==> src/rtl/fifo_pkg.sv <==
// Shared definitions for the asynchronous FIFO read side: FSM encoding,
// pointer widths and the binary-to-Gray helper.
package fifo_pkg;

   localparam int unsigned DEF_ADDR_WIDTH = 5;
   localparam int unsigned PTR_W          = DEF_ADDR_WIDTH + 1;
   // Widest pointer bin2gray handles; callers extend and truncate around it.
   localparam int unsigned MAX_PTR_W      = 16;

   typedef enum logic [1:0] {
      StIdle = 2'd0,
      StArb  = 2'd1,
      StXfer = 2'd2
   } rd_state_e;

   function automatic logic [MAX_PTR_W-1:0] bin2gray(input logic [MAX_PTR_W-1:0] bin);
      return bin ^ (bin >> 1);
   endfunction

endpackage

==> src/rtl/rr_arbiter.sv <==
// Combinational round-robin picker: first asserted request scanning upward
// from rr_last+1 with wrap-around.
module rr_arbiter #(
   parameter int unsigned N_REQ = 4
) (
   input  logic [N_REQ-1:0]         req,
   input  logic [$clog2(N_REQ)-1:0] rr_last,
   output logic [N_REQ-1:0]         grant,
   output logic [$clog2(N_REQ)-1:0] grant_id,
   output logic                     valid
);

   localparam int unsigned IdW = $clog2(N_REQ);

   logic [IdW-1:0] idx;

   always_comb begin
      grant    = '0;
      grant_id = '0;
      valid    = 1'b0;
      idx      = '0;
      for (int unsigned i = 1; i <= N_REQ; i++) begin
         idx = IdW'((32'(rr_last) + i) % N_REQ);
         if (!valid && req[idx]) begin
            valid      = 1'b1;
            grant[idx] = 1'b1;
            grant_id   = idx;
         end
      end
   end

endmodule

==> src/rtl/fifo_rd_arbiter.sv <==
// Read-side controller of the async FIFO: round-robin burst grants among
// N_REQ consumers, Rd_en generation and the binary/Gray read pointer.
module fifo_rd_arbiter
   import fifo_pkg::*;
#(
   parameter int unsigned Addr_width = DEF_ADDR_WIDTH,
   parameter int unsigned N_REQ      = 4,
   parameter int unsigned MAX_BURST  = 8
) (
   input  logic                     Rd_clk,
   input  logic                     rst,
   input  logic [N_REQ-1:0]         Req,
   input  logic [N_REQ-1:0]         Ready,
   input  logic                     Empty_sig,
   output logic                     Rd_en,
   output logic [N_REQ-1:0]         Grant,
   output logic [$clog2(N_REQ)-1:0] Grant_id,
   output logic                     Burst_done,
   output logic [Addr_width-1:0]    Rd_addr,
   output logic [Addr_width:0]      Rd_point
);

   localparam int unsigned IdW  = $clog2(N_REQ);
   localparam int unsigned PtrW = Addr_width + 1;
   localparam int unsigned CntW = $clog2(MAX_BURST) + 1;

   rd_state_e       state_q, state_d;
   logic [N_REQ-1:0] grant_q, grant_d;
   logic [IdW-1:0]   grant_id_q, grant_id_d;
   logic [IdW-1:0]   rr_last_q, rr_last_d;
   logic [CntW-1:0]  burst_cnt_q, burst_cnt_d;
   logic             burst_done_q, burst_done_d;
   logic [PtrW-1:0]  ptr_bin_q, ptr_bin_d;
   logic [PtrW-1:0]  ptr_gray_q, ptr_gray_d;

   logic [N_REQ-1:0] arb_grant;
   logic [IdW-1:0]   arb_id;
   logic             arb_valid;

   rr_arbiter #(
      .N_REQ (N_REQ)
   ) u_rr_arbiter (
      .req      (Req),
      .rr_last  (rr_last_q),
      .grant    (arb_grant),
      .grant_id (arb_id),
      .valid    (arb_valid)
   );

   always_ff @(posedge Rd_clk or negedge rst) begin
      if (!rst) begin
         state_q      <= StIdle;
         grant_q      <= '0;
         grant_id_q   <= '0;
         rr_last_q    <= IdW'(N_REQ - 1);
         burst_cnt_q  <= '0;
         burst_done_q <= 1'b0;
         ptr_bin_q    <= '0;
         ptr_gray_q   <= '0;
      end else begin
         state_q      <= state_d;
         grant_q      <= grant_d;
         grant_id_q   <= grant_id_d;
         rr_last_q    <= rr_last_d;
         burst_cnt_q  <= burst_cnt_d;
         burst_done_q <= burst_done_d;
         ptr_bin_q    <= ptr_bin_d;
         ptr_gray_q   <= ptr_gray_d;
      end
   end

   always_comb begin
      state_d      = state_q;
      grant_d      = grant_q;
      grant_id_d   = grant_id_q;
      rr_last_d    = rr_last_q;
      burst_cnt_d  = burst_cnt_q;
      burst_done_d = 1'b0;
      ptr_bin_d    = ptr_bin_q;
      Rd_en        = 1'b0;

      unique case (state_q)
         StIdle: begin
            if (|Req && !Empty_sig) state_d = StArb;
         end
         StArb: begin
            if (arb_valid) begin
               grant_d     = arb_grant;
               grant_id_d  = arb_id;
               burst_cnt_d = CntW'(MAX_BURST);
               state_d     = StXfer;
            end else begin
               state_d = StIdle;
            end
         end
         StXfer: begin
            Rd_en = Ready[grant_id_q] & Req[grant_id_q] & !Empty_sig;
            if (Rd_en) begin
               ptr_bin_d   = ptr_bin_q + 1'b1;
               burst_cnt_d = burst_cnt_q - 1'b1;
            end
            // Release on the last read of the burst or when the owner withdraws.
            if ((Rd_en && burst_cnt_q == CntW'(1)) || !Req[grant_id_q]) begin
               state_d      = StIdle;
               burst_done_d = 1'b1;
               rr_last_d    = grant_id_q;
               grant_d      = '0;
               grant_id_d   = '0;
            end
         end
         default: state_d = StIdle;
      endcase

      // Gray copy is registered with the binary pointer so Rd_point never glitches.
      ptr_gray_d = PtrW'(bin2gray(MAX_PTR_W'(ptr_bin_d)));
   end

   assign Grant      = grant_q;
   assign Grant_id   = grant_id_q;
   assign Burst_done = burst_done_q;
   assign Rd_addr    = ptr_bin_q[Addr_width-1:0];
   assign Rd_point   = ptr_gray_q;

endmodule

==> config.mk <==
export PLATFORM = ihp-sg13g2
export DESIGN_NAME = fifo_rd_arbiter
export DESIGN_NICKNAME = d
export VERILOG_FILES = /design/src/rtl/fifo_pkg.sv /design/src/rtl/rr_arbiter.sv /design/src/rtl/fifo_rd_arbiter.sv
export SDC_FILE = /design/constraint.sdc
export NUM_CORES = 1
export LEC_CHECK = 0
export ABC_AREA = 1
export BUFFER_PORTS_ARGS = -buffer_cell sg13g2_buf_4
export CAP_MARGIN = 20
export CORE_MARGIN = 20
export CORE_UTILIZATION = 45
export CTS_BUF_LIST = sg13g2_buf_8 sg13g2_buf_16
export DETAILED_ROUTE_END_ITERATION = 10
export HOLD_SLACK_MARGIN = 0.06
export PLACE_DENSITY = 0.7
export SLEW_MARGIN = 15
export SYNTH_ARGS = -nofsm -noshare
export SYNTH_HDL_FRONTEND = slang
export SYNTH_HIERARCHICAL = 1
export SYNTH_SLANG_ARGS = --single-unit
export TNS_END_PERCENT = 5
==> constraint.sdc <==
create_clock -name Rd_clk -period 1.85 [get_ports Rd_clk]
set_input_delay 0.185 -clock Rd_clk [delete_from_list [all_inputs] [get_ports Rd_clk]]
set_output_delay 0.185 -clock Rd_clk [all_outputs]
set_load 0.01 [all_outputs]
==> impl_results.md, run 1 <==
- Antenna cells: 0
- Final TNS setup: 0 ns
- Main synth FF type: dfrbpq_1
- Vias in the first global route: 1438
- Post-Syn Instances: 210
- Final wirelength: 4.915 mm
- Worst Path Max Fanout: 8
- Die height: 119.7 µm
- DR DRC count: 0
- Crit path max-delay cell type: dfrbpq_1
- Num ports: 30
- Total iterations of the first detailed-routing run: 4
- Most frequent cell after synthesis: nand2_1
- Min Clock Period, post-route: 1.584 ns
- H-tree Lvls: 2
- Final setup fails: 0
- Run status: complete, no violations
- Final cell count without fillers: 251
- Clock Pin Slew Worst Setup and Hold Paths: 0.03 ns
- Final Cycle Share: 0.8563
- Crit path kind: reg -> reg
- #FFs+latches synth: 26
- Reg2reg end: burst_cnt_q[3]$_DFFE_PN0P_
- Final slew viol count: 0
- DIE AREA: 0.01433 mm²
- WP data required: 1.88 ns
- R2R depth: 14
- Maximum clock path buffer count: 2
- Leak: 0.1805 µW
- Pwr Total: 2558 µW
- Post-synth top cells: nand2_1, inv_1, dfrbpq_1, nand3_1, nor2_1
- Setup Buffers After CTS: 0
- Max Cap Viol: 0
- Final net count: 262
- Yosys warnings: 4
- Metal3 Routed Length: 2.284 mm
- Slew @ Worst Pin: 0.2971 ns
- CTS tree: done
- Setup crit start: rr_last_q[0]$_DFFE_PN1P_
- Synthesis-to-layout area growth: 19.29%
- Placed Cells incl. Taps: 244
- Core Area: 0.005988 mm²
- Total track usage: 0.05204
- # clock sinks: 26
- TAP cells: 0
- Vias per cell: 5.562
- WL Metal4: 92 µm
- First-pass GRT wire length: 8.236 mm
- End of the critical path: burst_cnt_q[3]$_DFFE_PN0P_
- Largest cells by area after synthesis: dfrbpq_1, nand2_1, nand3_1, inv_1, nand2_2
- Hold crit path type: in -> reg
- Skew final: 0.002738 ns
- Row count: 20
- Crit-path max cell delay: 0.18 ns
- Layout cell share with drive strength beyond 1: 0.2470
- Skew-Pair Late Insertion Delay: 0.14 ns
- Cts bufs inserted: 5
- Root buf cell: buf_8
- Iteration-0 DRC Markers: 54
- CP arrival: 1.61 ns
- Pin count of the biggest net entering global routing: 9
- Initial antenna violation count: 0
- Peak supply drop: 5.395 mV
- Crit end category: register
- Register area: 0.001274 mm²
- Register area share after synthesis: 0.4454
- RSZ-0062 raised after global routing: no
- DP HPWL: 4.095 mm
- Max-fanout violation count: 0
- Wire length per cell: 19.58 µm
- GP Congestion: 0.5118
- Beginning of the worst hold path: Empty_sig
- Syn_nets: 221
- Syn avg cell area: 13.62 µm²
- Cell count along the critical path: 14
- Worst path top cell family by delay: simple AND/OR/NAND/NOR gates
- Port Buffers: 29
- Slew HR: 0.8815
- Vias post-DR: 1396
- GR Overflow Total: 0
- Mapped Area: 0.002859 mm²
- Crit-path most repeated cell: nand2_1
- Initial Util: 0.4776
- Footprint of the multi-input gates: 0.001364 mm²
- Peak Freq: 0.6313 GHz
- Largest area contributor in the netlist: dfrbpq_1
- R2R setup slack: 0.27 ns
- Final hold slack: 0.1810 ns
- Hold Vio Cnt, Final: 0
- CP Buf/Inv Count: 4
- Metal2 Wirelength: 2.537 mm
- Ordered list of cells on the worst path: inv_2 > buf_1 > nor2_2 > nor2_2 > nand2_1 > nand2_1 > nand2b_1 > nand3_1 > inv_1 > nor2_1 > inv_1 > nand2_1 > a21oi_1 > o21ai_1
- Critical R2R Launch: rr_last_q[0]$_DFFE_PN1P_
- Post-DRT Antenna Nets: 0
- Die width: 119.7 µm
- Synth cell types: 23
- Post-synth top area share: 0.4454
- Startpoint types: register
- Power Density: 749.9 mW/mm²
- Fill cells: 337
-- per-layer routing --
metal / share of wire / up-vias / GRT usage
Metal5: 0 / - / 0
Metal4: 0.019 / 0 / 0
Metal3: 0.46 / 17 / 0.08603
Metal2: 0.52 / 606 / 0.1272
Metal1: - / 773 / -
-- final cells by class --
cell class                      count  area share
Clock buffer                        5     0.03457
Clock inverter                      2    0.003191
Inverter                           30     0.05213
Multi-Input combinational cell    153      0.4000
Sequential cell                    26      0.3734
Timing Repair Buffer               35      0.1367
-- flip-flops by register name, summed over array words and instances (netlist names) --
register / cells
burst_cnt_q: 4
Burst_done: 1
Rd_point: 5
state_q: 2
ptr_bin_q: 6
Grant: 4
rr_last_q: 2
Grant_id: 2
-- how the worst min path moves through the flow --
stage | end | slack (ns) | cells after the start
6_report | state_q[0]$_DFFE_PN0P_ | 0.18 | 2
5_1_grt | state_q[0]$_DFFE_PN0P_ | 0.17 | 2
4_1_cts | state_q[0]$_DFFE_PN0P_ | 0.17 | 2
3_5_place_dp | state_q[0]$_DFFE_PN0P_ | 0.26 | 1
3_3_place_gp | state_q[0]$_DFFE_PN0P_ | 0.26 | 1
2_1_floorplan | state_q[0]$_DFFE_PN0P_ | 0.24 | 1
-- what timing repair did --
item	CTS	global route
setup endpoints to repair	0	2
gates resized for setup	0	1
hold buffers	0	0
-- cell families (layout without fill, tap and decap cells) --
family	Yosys count	in the layout	share of synthesized area
AO/OA/AOI/OAI	19	19	0.06090
XOR/XNOR	4	4	0.02030
buffers and inverters	31	72	0.07741
flip-flops	26	26	0.4454
AND/OR/NAND/NOR	130	130	0.3959
-- report_power, final --
group	switching [µW]	internal, µW	total [µW]
Sequential	106	1080	1180
Clock	132	203	335
Combinational	598	441	1040
-- placed cells by master, fill, tap and decap left out, types with 5 or more instances in the layout --
cell type and instances:
buf_4 29, o21ai_1 12, a21oi_1 6, nand2_1 46, nand3_1 23, nand2_2 11, buf_8 5, nor2_1 15
nor3_1 9, dfrbpq_1 26, nor2_2 9, inv_1 28, buf_1 5, nor2b_1 6
-- metrics by stage --
step | worst slack, ns | area [µm²] | utilization
6_report | 0.2659 | 3411 | 0.5697
3_3_place_gp | 0.2776 | 3280 | 0.5479
5_1_grt | 0.04040 | 3411 | 0.5697
3_5_place_dp | 0.2195 | 3280 | 0.5479
4_1_cts | 0.2072 | 3409 | 0.5694
2_1_floorplan | 0.4196 | 2859 | -
Power figures use the tool's default switching activity.
==> run 2: changes to the inputs <==
- MAX_ROUTING_LAYER: not set -> Metal4
==> run 2 against run 1 <==
Net effect: fmax increased by 0.17%; hold slack about the same; cell area unchanged; total power about the same; sequential share of layout area unchanged; global-route usage increased by 2.1 points; die area unchanged; first-iteration DRC count increased by 11%; register-to-register slack about the same; critical endpoint unchanged; largest power group unchanged.
==> impl_results.md, run 2 (synthesis gave the netlist of run 1 again) <==
- Run status: complete, no violations
- Skew-Pair Late Insertion Delay: 0.14 ns (about the same)
- Row count: 20 (unchanged)
- Crit-path most repeated cell: nand2_1
- Reg2reg end: burst_cnt_q[3]$_DFFE_PN0P_
- Crit end category: register
- Peak Freq: 0.6323 GHz (+0.17%)
- Beginning of the worst hold path: Empty_sig
- Leak: 0.1805 µW (unchanged)
- Post-DRT Antenna Nets: 0 (unchanged)
- RSZ-0062 raised after global routing: no
- R2R setup slack: 0.27 ns (about the same)
- Core Util, Final: 0.5697 (unchanged)
- DP HPWL: 4.095 mm (unchanged)
- Power Density: 750.2 mW/mm² (about the same)
- Final hold slack: 0.1815 ns (+0.0004190 ns)
- Metal3 Routed Length: 2.304 mm (+0.88%)
- Hold Path End: state_q[0]$_DFFE_PN0P_
- GR Overflow Total: 0 (unchanged)
- Metal2 Wirelength: 2.557 mm (+0.79%)
- Max reg flops: 6 (unchanged)
- Antenna cells: 0 (unchanged)
- Worst path top cell family by delay: simple AND/OR/NAND/NOR gates
- Final slew viol count: 0 (unchanged)
- Switching Power: 836.9 µW (about the same)
- Hold crit path type: in -> reg
- Final cell count without fillers: 251 (unchanged)
- Largest Register: ptr_bin_q
- Num ports: 30 (unchanged)
- Peak supply drop: 5.386 mV (-0.18%)
- Footprint of the multi-input gates: 0.001364 mm² (unchanged)
- Iteration-0 DRC Markers: 60 (+11%)
- Initial antenna violation count: 0 (unchanged)
- Final net count: 262 (unchanged)
- Critical R2R Launch: rr_last_q[0]$_DFFE_PN1P_
- Initial Util: 0.4776 (unchanged)
- Register area: 0.001274 mm² (unchanged)
- Die width: 119.7 µm (unchanged)
- Final wirelength: 4.919 mm (about the same)
- Skew final: 0.002737 ns (-0.000001310 ns)
- Sequential power share: 0.463 (about the same)
- Worst Path Max Fanout: 8 (unchanged)
- Crit-path max cell delay: 0.18 ns (about the same)
- Layout cell share with drive strength beyond 1: 0.2470 (unchanged)
- Total track usage: 0.07257 (+0.02053)
- Commonest non-fill, non-tap cell in the layout: nand2_1
- DR DRC count: 0 (unchanged)
- Final TNS setup: 0 ns (unchanged)
- Total iterations of the first detailed-routing run: 4 (unchanged)
- Hold buffer count at CTS: 0 (unchanged)
- Vias in the first global route: 1450 (+0.83%)
- Vias post-DR: 1401 (+0.36%)
- Startpoint types: register
- Vias per cell: 5.582 (+0.36%)
- Slew HR: 0.8846 (+0.003131)
- H-tree Lvls: 2 (unchanged)
- Placed Cells incl. Taps: 244 (unchanged)
- Clock Pin Slew Worst Setup and Hold Paths: 0.03 ns (about the same)
- P_int: 1722 µW (about the same)
- Hold Vio Cnt, Final: 0 (unchanged)
- Die height: 119.7 µm (unchanged)
- Fill cells: 337 (unchanged)
- CP arrival: 1.61 ns (about the same)
- Slew @ Worst Pin: 0.2893 ns (-0.007851 ns)
- First-pass GRT wire length: 8.244 mm (about the same)
- GP Congestion: 0.6333 (+24%)
- Crit path max-delay cell type: dfrbpq_1
- Clock share of power: 0.131 (about the same)
- WP data required: 1.88 ns (about the same)
- Min Clock Period, post-route: 1.581 ns (-0.002690 ns)
- Pwr Total: 2559 µW (about the same)
- Cts bufs inserted: 5 (unchanged)
- Final Cycle Share: 0.8548 (-0.001454)
- Ordered list of cells on the worst path: inv_2 > buf_1 > nor2_2 > nor2_2 > nand2_1 > nand2_1 > nand2b_1 > nand3_1 > inv_1 > nor2_1 > inv_1 > nand2_1 > a21oi_1 > o21ai_1
- R2R depth: 14 (unchanged)
- Final setup fails: 0 (unchanged)
- Hold Path Stages: 2 (unchanged)
- Root buf cell: buf_8
- Sw Share: 0.3271 (about the same)
- Maximum clock path buffer count: 2 (unchanged)
- CP Buf/Inv Count: 4 (unchanged)
- WL Metal4: 57 µm (-38%)
- Port Buffers: 29 (unchanged)
- Core Area: 0.005988 mm² (unchanged)
- Synthesis-to-layout area growth: 19.29% (unchanged)
- Crit path kind: reg -> reg
- DIE AREA: 0.01433 mm² (unchanged)
- Most frequent cells in the layout: nand2_1, buf_4, inv_1
- TAP cells: 0 (unchanged)
- # clock sinks: 26 (unchanged)
- Combinational power share: 0.406 (about the same)
- Max Cap Viol: 0 (unchanged)
- Wire length per cell: 19.60 µm (about the same)
- Pin count of the biggest net entering global routing: 9 (unchanged)
- Max-fanout violation count: 0 (unchanged)
- CTS tree: done
run 2: cell counts in the layout (fill, tap and decap cells not counted):
Identical to the previous run, type by type.
run 2: layout make-up:
class | instances | share of cell area
repair buffers | 35 | 0.1367
clock buffers | 5 | 0.03457
inverters | 30 | 0.05213
clock inverters | 2 | 0.003191
multi-input cells | 153 | 0.4000
flip-flops and latches | 26 | 0.3734
run 2: worst max path at each step:
stage	from	to	slack, ns	cells past startpoint
floorplan	rr_last_q[0]$_DFFE_PN1P_	burst_cnt_q[3]$_DFFE_PN0P_	0.42	14
global placement	rr_last_q[0]$_DFFE_PN1P_	burst_cnt_q[3]$_DFFE_PN0P_	0.28	14
detailed placement	rr_last_q[0]$_DFFE_PN1P_	burst_cnt_q[3]$_DFFE_PN0P_	0.22	14
CTS	rr_last_q[0]$_DFFE_PN1P_	burst_cnt_q[3]$_DFFE_PN0P_	0.21	14
global route	rr_last_q[0]$_DFFE_PN1P_	burst_cnt_q[3]$_DFFE_PN0P_	0.04	14
finish	rr_last_q[0]$_DFFE_PN1P_	burst_cnt_q[3]$_DFFE_PN0P_	0.27	14
run 2: what timing repair did:
item | in CTS | in global routing
gates resized for setup | 0 | 1
endpoints found under the setup margin | 0 | 2
setup buffers | 0 | 0
run 2: worst register-to-register path: cells and delay by family (launching register included):
kind                   cells  stage delay (ns)
AOI/OAI and AO/OA          2             0.14
buffers and inverters      4             0.44
DFF                        1             0.18
and+or+nand+nor            8             0.72
run 2: stage by stage:
stage | worst slack, ns | area [µm²]
final | 0.2686 | 3411
after global routing | 0.04040 | 3411
after CTS | 0.2072 | 3409
after detailed placement | 0.2195 | 3280
after global placement | 0.2776 | 3280
after floorplan | 0.4196 | 2859
run 2: routing by layer:
| layer | track usage | vias to the layer above | share of wire |
|---|---|---|---|
| Metal4 | 0 | 0 | 0.012 |
| Metal3 | 0.08603 | 13 | 0.47 |
| Metal2 | 0.1272 | 615 | 0.52 |
| Metal1 | - | 773 | - |
| Metal5 | - | - | 0 |
run 2: power groups by stage:
stage,clock [µW],sequential (µW),combinational (µW)
2_1_floorplan,0,1200,702
5_1_grt,358,1200,1180
4_1_cts,341,1190,1050
6_report,335,1180,1040
3_3_place_gp,0,1190,1050
3_5_place_dp,0,1190,1040
